**config.mk**
```make
export PLATFORM = asap7
export DESIGN_NAME = switch_debouncer
export DESIGN_NICKNAME = d
export VERILOG_FILES = /design/src/rtl/switch_pkg.sv /design/src/rtl/debounce_bit.sv /design/src/rtl/switch_debouncer.sv
export SDC_FILE = /design/constraint.sdc
export NUM_CORES = 1
export LEC_CHECK = 0
export BUFFER_PORTS_ARGS = -buffer_cell BUFx2_ASAP7_75t_R
export CORE_UTILIZATION = 49
export CORNER = BC
export CTS_CLUSTER_SIZE = 20
export DETAILED_ROUTE_END_ITERATION = 8
export GPL_ROUTABILITY_DRIVEN = 0
export GPL_TIMING_DRIVEN = 0
export PLACE_DENSITY = 0.68
export SETUP_SLACK_MARGIN = 10.0
export SKIP_LAST_GASP = 1
export SYNTH_ARGS = -nofsm -noshare
export SYNTH_HDL_FRONTEND = slang
export SYNTH_SLANG_ARGS = --single-unit
```
**constraint.sdc**
```tcl
# times in ps, capacitances in fF
create_clock -name clock -period 290 [get_ports clock]
set_clock_uncertainty 5 [all_clocks]
set_input_delay 43.5 -clock clock [delete_from_list [all_inputs] [get_ports clock]]
set_output_delay 43.5 -clock clock [all_outputs]
set_load 10 [all_outputs]
```
**src/rtl/switch_pkg.sv**
```systemverilog
// Shared types for the switch conditioning block: default width, switch vector
// type and the per-bit debounce filter state encoding.
package switch_pkg;
  localparam int SWITCH_WIDTH = 4;

  typedef logic [SWITCH_WIDTH-1:0] switch_t;

  // bit[1] = accepted output level, bit[0] = a disagreeing run is in progress
  typedef enum logic [1:0] {
    STABLE_LOW  = 2'b00,
    PEND_HIGH   = 2'b01,
    STABLE_HIGH = 2'b10,
    PEND_LOW    = 2'b11
  } filt_state_e;
endpackage

```
**src/rtl/debounce_bit.sv**
```systemverilog
// One switch bit's debounce filter: accepts a new level after STABLE_CYCLES
// consecutive disagreeing samples and emits registered rise/fall strobes.
module debounce_bit
  import switch_pkg::*;
#(
  parameter int   STABLE_CYCLES = 16,
  parameter logic RESET_BIT     = 1'b0
) (
  input  logic clock,
  input  logic reset,
  input  logic sync_i,
  output logic level_o,
  output logic rise_o,
  output logic fall_o,
  output logic flip_o
);
  localparam int             CW        = $clog2(STABLE_CYCLES + 1);
  localparam logic [CW-1:0]  LAST      = CW'(STABLE_CYCLES - 1);
  localparam filt_state_e    RST_STATE = RESET_BIT ? STABLE_HIGH : STABLE_LOW;

  filt_state_e   state_q, state_d;
  logic [CW-1:0] cnt_q, cnt_d;
  logic          rise_q, rise_d, fall_q, fall_d;
  logic          level;

  always_ff @(posedge clock) begin
    if (reset) begin
      state_q <= RST_STATE;
      cnt_q   <= '0;
      rise_q  <= 1'b0;
      fall_q  <= 1'b0;
    end else begin
      state_q <= state_d;
      cnt_q   <= cnt_d;
      rise_q  <= rise_d;
      fall_q  <= fall_d;
    end
  end

  assign level = state_q[1];

  always_comb begin
    state_d = state_q;
    cnt_d   = '0;
    rise_d  = 1'b0;
    fall_d  = 1'b0;
    if (sync_i == level) begin
      // any agreeing sample drops a pending run
      state_d = level ? STABLE_HIGH : STABLE_LOW;
    end else if (cnt_q == LAST) begin
      state_d = sync_i ? STABLE_HIGH : STABLE_LOW;
      rise_d  = sync_i;
      fall_d  = ~sync_i;
    end else begin
      cnt_d   = cnt_q + 1'b1;
      state_d = level ? PEND_LOW : PEND_HIGH;
    end
  end

  assign level_o = level;
  assign rise_o  = rise_q;
  assign fall_o  = fall_q;
  assign flip_o  = rise_d | fall_d;
endmodule

```
**src/rtl/switch_debouncer.sv**
```systemverilog
// Switch pin conditioner: shared 2-FF synchroniser, WIDTH independent debounce
// filters and a registered any-edge indicator aligned with the strobes.
module switch_debouncer
  import switch_pkg::*;
#(
  parameter int               WIDTH         = SWITCH_WIDTH,
  parameter int               STABLE_CYCLES = 16,
  parameter logic [WIDTH-1:0] RESET_LEVEL   = '0
) (
  input  logic             clock,
  input  logic             reset,
  input  logic [WIDTH-1:0] switch_in,
  output logic [WIDTH-1:0] switch_out,
  output logic [WIDTH-1:0] rise_pulse,
  output logic [WIDTH-1:0] fall_pulse,
  output logic             changed
);
  logic [WIDTH-1:0] sync1_q, sync2_q;
  logic [WIDTH-1:0] pulse_d;
  logic             changed_q;

  always_ff @(posedge clock) begin
    if (reset) begin
      sync1_q   <= RESET_LEVEL;
      sync2_q   <= RESET_LEVEL;
      changed_q <= 1'b0;
    end else begin
      sync1_q   <= switch_in;
      sync2_q   <= sync1_q;
      changed_q <= |pulse_d;
    end
  end

  for (genvar i = 0; i < WIDTH; i++) begin : g_bit
    debounce_bit #(
      .STABLE_CYCLES (STABLE_CYCLES),
      .RESET_BIT     (RESET_LEVEL[i])
    ) u_bit (
      .clock   (clock),
      .reset   (reset),
      .sync_i  (sync2_q[i]),
      .level_o (switch_out[i]),
      .rise_o  (rise_pulse[i]),
      .fall_o  (fall_pulse[i]),
      .flip_o  (pulse_d[i])
    );
  end

  assign changed = changed_q;
endmodule
```
==> impl_metrics.tcl, run 1 <==
set metrics [dict create \
    async_flop_share_pct 0 \
    hold_slack_ps 6.81 \
    hold_buffers_post_cts 0 \
    cell_area_reported_after_detailed_placement_um2 25.0 \
    yosys.cell_types.count 24 \
    dr.first_iter.drc_count 16 \
    hold-path-cell-count 2 \
    post_synth_inst_count 159 \
    final_nets 190 \
    routed_wire_length_per_instance_um 1.25 \
    r2r.worst_path.cells 4 \
    critical_path.endpoint_type "output pin" \
    leading_cell_types_in_the_layout_fill_and_taps_excluded "41 x DFFHQNx1_ASAP7_75t_R, 38 x BUFx2_ASAP7_75t_R, 21 x INVx1_ASAP7_75t_R" \
    report.final.slew_viol_count 0 \
    vias_in_the_first_global_route 1193 \
    result_of_the_run "finished, final reports clean" \
    root_buffer "BUFx2_ASAP7_75t_R" \
    fin_area_um2 25.9 \
    routed_wl_um 292 \
    insertedDiodeCount 0 \
    critical_path_required_ps 242 \
    synthFlopType "DFFHQNx1_ASAP7_75t_R" \
    critical_path.reg2reg.endpoint "changed" \
    postRouteAntennaNets 0 \
    hold_class "input pin to flip-flop" \
    global_route_wire_length_before_repair_um 467 \
    drive_gt1_share_pct 36.8 \
    worst-r2r-setup-slack_ps 134 \
    synth-warning-count 1 \
    initial_utilization_pct 51.3 \
    via_per_inst 5.55 \
    postCtsResizedCells 0 \
    min_from "reset" \
    grt_use_total_pct 4.89 \
    post-dp-hpwl_um 223 \
    clk_path_buf_depth 2 \
    finalCritPeriodShare_pct 65.4 \
    count_of_final_hold_check_violations 0 \
    route.m4.wl_um 23 \
    cts.reportedPaths.clkPinSlew_ps 27 \
    die_width_um 8.74 \
    design.die.area_um2 76.4 \
    placementRows 24 \
    slew_headroom_pct 88.5 \
    numPlacedInstances 225 \
    clock.fmax_ghz 5.27 \
    number_of_drc_violations_after_detailed_routing 0 \
    mapped_avg_cell_area_um2 0.140 \
    timing.setup.tns_ps 0 \
    ioPinCount 19 \
    rsz0062_at_grt "no" \
    syn-cell-area_um2 22.3 \
    worst_setup_path_category "flip-flop to output pin" \
    dr_wl_m3_um 139 \
    drv.max_cap_violation_count 0 \
    critPathLaunchType "flip-flop" \
    synth-seq-area-share_pct 53.7 \
    globalRoute.totalOverflow 0 \
    utilization_after_layout_pct 59.7 \
    clock_latency_ps 39 \
    ctsHtreeMaxLevel 2 \
    core_region_area_um2 43.4 \
    grt_max_degree 13 \
    vdd_drop_max_uv 3350 \
    crit-reg2reg-launch "g_bit[1].u_bit.cnt_q[0]" \
    cts_inserted_buffers 5 \
    vias 1293 \
    synth_fp_nets 165 \
    layout.cells.most_common "DFFHQNx1_ASAP7_75t_R" \
    power.static_leakage_nw 15.6 \
    cts_num_sinks 41 \
    power_density_nw_per_um2 14300 \
    max_slew.worst_pin.slew_ps 36.8 \
    timing.critical_path.arrival_ps 141 \
    io_buffers 18 \
    setup_violations 0 \
    yosys_register_bits 41 \
    area_growth_pct 16.2 \
    detail_route.first_pass.iterations 2 \
    cts_setup_buffers 0 \
    worstPathMaxFanout 3 \
    fp.dieH_um 8.74 \
    stdcell_count 233 \
    layout_min_cycle_time_ps 190 \
    tritoncts "done" \
    end_point_of_the_worst_hold_path "sync2_q[3]" \
    detail_route.wirelength.m2_um 120 \
]
==> worst max path at each step <==
stage | depth (start not counted) | slack, ps | endpoint | start
after floorplan | 4 | 140 | changed | g_bit[1].u_bit.cnt_q[0]
after global placement | 5 | 129 | g_bit[3].u_bit.state_q[1] | reset
after detailed placement | 5 | 128 | g_bit[2].u_bit.state_q[1] | reset
after CTS | 3 | 100 | switch_out[3] | g_bit[3].u_bit.state_q[1]
after global routing | 3 | 95 | switch_out[2] | g_bit[2].u_bit.state_q[1]
final | 3 | 100 | switch_out[3] | g_bit[3].u_bit.state_q[1]
==> cell type report <==
class / count / area [um2]
inverter: 22 / 0.977
buffer: 15 / 1.11
clock buffer: 8 / 0.904
sequential: 41 / 12.0
tap: 48 / 1.40
timing repair buffer: 18 / 1.31
multi-input combinational: 81 / 8.24
fill: 230 / 17.5
==> metal layers <==
| metal | GRT usage [%] | vias up | part of all wire [%] |
|---|---|---|---|
| M1 | - | 560 | - |
| M7 | 0 | - | 0 |
| M3 | 9.25 | 51 | 48 |
| M2 | 9.52 | 671 | 41 |
| M5 | 2.02 | 0 | 2.7 |
| M6 | 0 | 0 | 0 |
| M4 | 3.32 | 11 | 7.9 |
==> critical path: stages (launching register included) <==
cell	delay (ps)
DFFHQNx1_ASAP7_75t_R	46
INVx1_ASAP7_75t_R	14
BUFx2_ASAP7_75t_R	16
BUFx2_ASAP7_75t_R	25
==> per-stage QoR <==
step                      total power (W)  setup WS [ps]
after global placement           0.000236            129
after detailed placement         0.000237            128
final                            0.000370            100
after floorplan                  0.000233            140
after CTS                        0.000371           99.8
after global routing             0.000378           95.1
==> power breakdown <==
part / total, W / internal (W) / switching, W
combinational: 0.0000121 / 0.00000614 / 0.00000591
sequential: 0.000216 / 0.000214 / 0.00000222
clock: 0.000142 / 0.0000742 / 0.0000674
total: 0.000370 / 0.000294 / 0.0000755
==> registers in the layout (all words and copies together) (netlist names) <==
name and cells:
g_bit.u_bit.cnt_q 20, g_bit.u_bit.fall_o 4, g_bit.u_bit.rise_o 4, g_bit.u_bit.state_q 4
sync1_q 4, sync2_q 4, changed 1
==> cells by family after synthesis <==
kind of cell | Yosys count | share of synthesized area [%]
AND/OR/NAND/NOR | 62 | 25.8
flip-flops | 41 | 53.7
buffers and inverters | 37 | 9.36
AO/OA/AOI/OAI | 11 | 5.43
XOR/XNOR | 8 | 5.76
==> synthesized netlist by cell type (4+ instances only) <==
library cell | number | area share (%)
XOR2x2_ASAP7_75t_R | 8 | 5.8
BUFx2_ASAP7_75t_R | 14 | 4.6
AND2x2_ASAP7_75t_R | 8 | 3.1
DFFHQNx1_ASAP7_75t_R | 41 | 54
NAND2x1_ASAP7_75t_R | 4 | 1.6
AND3x1_ASAP7_75t_R | 20 | 7.9
INVx1_ASAP7_75t_R | 21 | 4.1
NOR2x1_ASAP7_75t_R | 7 | 2.7
OR3x1_ASAP7_75t_R | 7 | 2.7
AND5x1_ASAP7_75t_R | 4 | 2.1
OAI21x1_ASAP7_75t_R | 4 | 2.1
AND4x1_ASAP7_75t_R | 4 | 1.8
Note: power is estimated with default switching activity, not from simulation.
==> inputs of run 2 (changes only) <==
--- a/config.mk
+++ b/config.mk
@@ -5,6 +5,7 @@
 export SDC_FILE = /design/constraint.sdc
 export NUM_CORES = 1
 export LEC_CHECK = 0
+export ABC_AREA = 1
 export BUFFER_PORTS_ARGS = -buffer_cell BUFx2_ASAP7_75t_R
 export CORE_UTILIZATION = 49
 export CORNER = BC
==> constraint.sdc (replaced) <==
# times in ps, capacitances in fF
create_clock -name clock -period 180 [get_ports clock]
set_clock_uncertainty 5 [all_clocks]
set_input_delay 27 -clock clock [delete_from_list [all_inputs] [get_ports clock]]
set_output_delay 27 -clock clock [all_outputs]
set_load 10 [all_outputs]
==> impl_metrics.tcl, run 2 <==
set metrics [dict create \
    postRouteAntennaNets 0 \
    layout_min_cycle_time_ps 166 \
    finalCritPeriodShare_pct 92.0 \
    post-dp-hpwl_um 261 \
    number_of_drc_violations_after_detailed_routing 0 \
    synth.area.top_cells "DFFHQNx1_ASAP7_75t_R 45%, NOR2x1_ASAP7_75t_R 6.6%, AND2x2_ASAP7_75t_R 4.9%" \
    vdd_drop_max_uv 3890 \
    leading_cell_types_in_the_layout_fill_and_taps_excluded "39 x DFFHQNx1_ASAP7_75t_R, 37 x BUFx2_ASAP7_75t_R, 20 x NOR2x1_ASAP7_75t_R" \
    via_per_inst 5.36 \
    io_buffers 17 \
    grt_max_degree 12 \
    timing.critical_path.arrival_ps 134 \
    final_nets 223 \
    route.m4.wl_um 19 \
    globalRoute.totalOverflow 0 \
    synth_fp_nets 190 \
    hold_slack_ps 4.00 \
    critical_path.endpoint_type "output pin" \
    timing.critical_path.cells "INVx3 -> BUFx2 -> BUFx3" \
    initial_utilization_pct 52.0 \
    clk_path_buf_depth 2 \
    worstPathBufferInverterCount 3 \
    yosys_register_bits 41 \
    critical_path.slowest_cell "DFFHQNx2_ASAP7_75t_R" \
    hold_class "input pin to flip-flop" \
    vias_in_the_first_global_route 1435 \
    count_of_final_hold_check_violations 0 \
    ctsHtreeMaxLevel 2 \
    setup_violations 0 \
    report.final.slew_viol_count 0 \
    ioPinCount 19 \
    synthFlopType "DFFHQNx1_ASAP7_75t_R" \
    power.static_leakage_nw 19.1 \
    grt_use_total_pct 5.27 \
    routed_wire_length_per_instance_um 1.25 \
    power_density_nw_per_um2 17500 \
    cts_num_sinks 41 \
    async_flop_share_pct 0 \
    synth_largest_area_cell "DFFHQNx1_ASAP7_75t_R" \
    timing.setup.tns_ps 0 \
    dr_wl_m3_um 173 \
    dr.first_iter.drc_count 9 \
    cts.reportedPaths.clkPinSlew_ps 26 \
    cp_peak_stage_delay_ps 49 \
    insertedDiodeCount 0 \
    layout.filler_cells 260 \
    largest_register_ffs 20 \
    critical_path_required_ps 148 \
    critPathLaunchType "flip-flop" \
    drv.max_cap_violation_count 0 \
    syn-cell-area_um2 26.6 \
    detail_route.wirelength.m2_um 132 \
    yosys.cell_types.count 25 \
    root_buffer "BUFx2_ASAP7_75t_R" \
    synth-seq-area-share_pct 44.9 \
    fp.dieH_um 9.37 \
    layout.cells.most_common "DFFHQNx1_ASAP7_75t_R" \
    die_width_um 9.37 \
    synth-warning-count 1 \
    crit_path_leading_delay_family "flip-flops" \
    slew_headroom_pct 85.4 \
    cts_inserted_buffers 5 \
    worst_setup_path_category "flip-flop to output pin" \
    core_region_area_um2 51.2 \
    worstPathMaxFanout 3 \
    clock.fmax_ghz 6.04 \
    tritoncts "done" \
    post-synth-top-count-cell "DFFHQNx1_ASAP7_75t_R" \
    drive_gt1_share_pct 46.5 \
    global_route_wire_length_before_repair_um 587 \
    yosys-top-cells-count "41 x DFFHQNx1_ASAP7_75t_R, 20 x NOR2x1_ASAP7_75t_R, 17 x INVx1_ASAP7_75t_R, 15 x AND2x2_ASAP7_75t_R, 12 x BUFx2_ASAP7_75t_R" \
    post_synth_inst_count 184 \
    routed_wl_um 335 \
    vias 1443 \
    rsz0062_at_grt "no" \
    clock_latency_ps 39 \
    placementRows 26 \
    mapped_avg_cell_area_um2 0.145 \
    registers.top_by_ff_count "g_bit.u_bit.cnt_q" \
    post-synth-top-area-fraction_pct 44.9 \
    max_slew.worst_pin.slew_ps 46.8 \
    design.die.area_um2 87.8 \
    detail_route.first_pass.iterations 3 \
    result_of_the_run "finished, final reports clean" \
    area_growth_pct 15.5 \
]
-- run 2: cell count changes in the layout (fill, tap and decap cells not counted), moves of 5 or more --
cell and change:
AND2x2_ASAP7_75t_R +7, NAND2x2_ASAP7_75t_R +6, NOR2x1_ASAP7_75t_R +13, AND3x1_ASAP7_75t_R -16
BUFx3_ASAP7_75t_R +6, OR3x1_ASAP7_75t_R -7, AOI21x1_ASAP7_75t_R +11, INVx2_ASAP7_75t_R +5
NOR2x2_ASAP7_75t_R +5
-- run 2: cell families after synthesis --
group	share of synthesized area (%)
AND/OR/NAND/NOR	32.4
buffers and inverters	10.4
flip-flops	44.9
AO/OA/AOI/OAI	6.79
XOR/XNOR	5.48
-- run 2: final cells by class --
type / instances / area, um2 / area share [%]
Multi-Input combinational cell: 101 / 11.9 / 38.7
Tap cell: 52 / 1.52 / 4.93
Buffer: 15 / 1.37 / 4.46
Inverter: 27 / 1.39 / 4.51
Sequential cell: 41 / 12.0 / 39.0
Clock buffer: 7 / 0.554 / 1.80
Timing Repair Buffer: 26 / 2.03 / 6.59
-- run 2: what timing repair did --
| action | in CTS | in global routing |
|---|---|---|
| endpoints found under the setup margin | 4 | 3 |
| endpoints found under the hold margin | 6 | 0 |
| setup buffers | 4 | 0 |
| gates resized for setup | 3 | 3 |
| hold buffers | 5 | 0 |
-- run 2: path summary, 6_finish.rpt --
kind / startpoint / endpoint / slack [ps] / cells after the start
setup reg to reg: sync2_q[3] / changed / 42 / 6
hold / removal: switch_in[3] / sync1_q[3] / 4 / 3
hold reg to reg: sync1_q[1] / sync2_q[1] / 29 / 1
setup / recovery: g_bit[3].u_bit.state_q[1] / switch_out[3] / 14 / 3
-- run 2: worst min-delay path, stage by stage --
cell and delay [ps]:
BUFx2_ASAP7_75t_R 10, BUFx2_ASAP7_75t_R 12, AND2x2_ASAP7_75t_R 12
-- run 2: power by group --
| group | total, W | switching [W] | internal, W |
|---|---|---|---|
| clock network | 0.000163 | 0.000105 | 0.0000580 |
| registers | 0.000349 | 0.00000481 | 0.000344 |
| logic | 0.0000268 | 0.0000127 | 0.0000141 |
| total | 0.000539 | 0.000123 | 0.000416 |
-- run 2: through the flow --
step                util [%]  power (W)  std cells  worst slack, ps  cell area (um2)
floorplan                  -   0.000384        184             47.2             26.6
global placement        57.4   0.000387        253             44.0             29.4
detailed placement      57.4   0.000388        253             41.0             29.4
CTS                     59.9   0.000542        269             9.43             30.7
global route            60.1   0.000552        269             9.67             30.7
finish                  60.1   0.000539        269             14.5             30.7
-- run 2: per-layer routing --
layer,GRT usage [%],vias to the layer above,share of wire [%]
M1,-,616,-
M2,10.3,774,39
M3,10.7,39,52
M4,2.44,14,5.7
M5,2.25,0,2.7
M6,0,0,0
M7,0,-,0
==> inputs of run 3 (changes only) <==
--- a/config.mk
+++ b/config.mk
@@ -5,7 +5,6 @@
 export SDC_FILE = /design/constraint.sdc
 export NUM_CORES = 1
 export LEC_CHECK = 0
-export ABC_AREA = 1
 export BUFFER_PORTS_ARGS = -buffer_cell BUFx2_ASAP7_75t_R
 export CORE_UTILIZATION = 49
 export CORNER = BC
==> impl_metrics.tcl, run 3 (synthesis results as in run 1) <==
set metrics [dict create \
    critical_path_required_ps 148 \
    cts.reportedPaths.clkPinSlew_ps 27 \
    post-dp-hpwl_um 223 \
    timing.critical_path.cells "INVx1 -> BUFx2 -> BUFx3" \
    numPlacedInstances 225 \
    cellInternalPower_w 0.000476 \
    worst_setup_path_category "flip-flop to output pin" \
    layout.filler_cells 230 \
    registers.top_by_ff_count "g_bit.u_bit.cnt_q" \
    total_area_of_multi_input_combinational_cells_um2 8.24 \
    power.static_leakage_nw 16.6 \
    global_route_wire_length_before_repair_um 480 \
    dr.first_iter.drc_count 14 \
    core_region_area_um2 43.4 \
    final_nets 199 \
    die_width_um 8.74 \
    cts_num_sinks 41 \
    power.share.combinational_pct 3.6 \
    globalRoute.totalOverflow 0 \
    design.die.area_um2 76.4 \
    vdd_drop_max_uv 5360 \
    netSwitchingPower_w 0.000122 \
    vias 1332 \
    detail_route.first_pass.iterations 2 \
    cp_peak_stage_delay_ps 42 \
    grt_use_total_pct 5.02 \
    ctsHtreeMaxLevel 2 \
    setup_violations 0 \
    p_total_w 0.000597 \
    report.final.slew_viol_count 0 \
    hold_slack_ps 2.16 \
    insertedDiodeCount 0 \
    rsz0062_at_grt "no" \
    clock.fmax_ghz 6.18 \
    power_density_nw_per_um2 22400 \
    ioPinCount 19 \
    routed_wire_length_per_instance_um 1.23 \
    fp.dieH_um 8.74 \
    clock_power_share_pct 38.1 \
    hold_class "input pin to flip-flop" \
    postRouteAntennaNets 0 \
    clock_latency_ps 40 \
    initial_utilization_pct 51.3 \
    worstPathMaxFanout 3 \
    drive_gt1_share_pct 39.7 \
    placementRows 24 \
    leading_cell_types_in_the_layout_fill_and_taps_excluded "41 x DFFHQNx1_ASAP7_75t_R, 39 x BUFx2_ASAP7_75t_R, 21 x INVx1_ASAP7_75t_R" \
    timing.critical_path.arrival_ps 130 \
    critical_path.slowest_cell "DFFHQNx1_ASAP7_75t_R" \
    seq_power_share_pct 58.3 \
    io_buffers 18 \
    timing.setup.tns_ps 0 \
    clk_path_buf_depth 2 \
    tritoncts "done" \
    result_of_the_run "finished, final reports clean" \
    layout.cells.most_common "DFFHQNx1_ASAP7_75t_R" \
    dr_wl_m3_um 144 \
    critPathLaunchType "flip-flop" \
    area_growth_pct 19.7 \
    largest_register_ffs 20 \
    layout_min_cycle_time_ps 162 \
    utilization_after_layout_pct 61.5 \
    via_per_inst 5.50 \
    routed_wl_um 297 \
    critical_path.endpoint_type "output pin" \
    slew_headroom_pct 88.5 \
    max_slew.worst_pin.slew_ps 36.8 \
    number_of_drc_violations_after_detailed_routing 0 \
    drv.max_cap_violation_count 0 \
    sequential_cell_area_um2 12.0 \
    detail_route.wirelength.m2_um 119 \
    finalCritPeriodShare_pct 89.9 \
    swShare_pct 20.4 \
    route.m4.wl_um 24 \
    cts_inserted_buffers 5 \
    grt_max_degree 13 \
    stdcell_count 242 \
    count_of_final_hold_check_violations 0 \
    vias_in_the_first_global_route 1232 \
    root_buffer "BUFx2_ASAP7_75t_R" \
]
## run 3: changes by cell type in the layout (fill, tap and decap cells not counted), sizes merged, moves of 5 or more
cell	delta
AOI21	-11
INV	-5
OR3	+8
NOR3	-5
AND3	+17
NAND2	-7
NOR2	-18
AND2	-8
## run 3: per-layer routing
layer  global-route usage [%]  part of all wire, %  up-vias
M6                          0                    0        0
M7                          0                    0        -
M3                       9.70                   48       57
M1                          -                    -      578
M5                       2.02                  3.0        0
M4                       3.27                  8.1       13
M2                       9.72                   40      684
## run 3: final timing paths
check,from,to,depth (start not counted),slack [ps]
worst min-delay path,reset,sync2_q[3],3,2
worst min register to register,sync1_q[0],sync2_q[0],1,27
worst max-delay path,g_bit[3].u_bit.state_q[1],switch_out[3],3,18
worst max register to register,g_bit[1].u_bit.cnt_q[0],changed,4,24
## run 3: timing repair
action | in CTS | in global routing
setup endpoints to repair | 4 | 4
gates resized for setup | 0 | 4
hold endpoints to repair | 8 | 0
hold buffers | 5 | 0
setup buffers | 4 | 0
## run 3: power groups by stage
stage / clock, W / sequential (W) / combinational [W]
after floorplan: 0 / 0.000361 / 0.0000147
after global placement: 0 / 0.000362 / 0.0000194
after detailed placement: 0 / 0.000362 / 0.0000195
after CTS: 0.000231 / 0.000348 / 0.0000218
after global routing: 0.000241 / 0.000348 / 0.0000227
final: 0.000228 / 0.000348 / 0.0000217
## run 3: metrics by stage
step	instance area, um2	setup slack [ps]
floorplan	22.3	30.5
detailed placement	25.0	22.2
finish	26.7	18.2
global placement	25.0	24.3
CTS	26.6	12.2
global route	26.7	12.0
## run 3: worst max-delay path: cells and delay by family (launching register included)
family | cells | cell delay, ps
DFF | 1 | 42
buffers and inverters | 3 | 48
## run 3: layout make-up
class,instances,area share [%]
Multi-Input combinational cell,81,30.9
Tap cell,48,5.25
Clock buffer,8,3.39
Buffer,15,4.16
Sequential cell,41,44.8
Inverter,22,3.66
Timing Repair Buffer,27,7.82
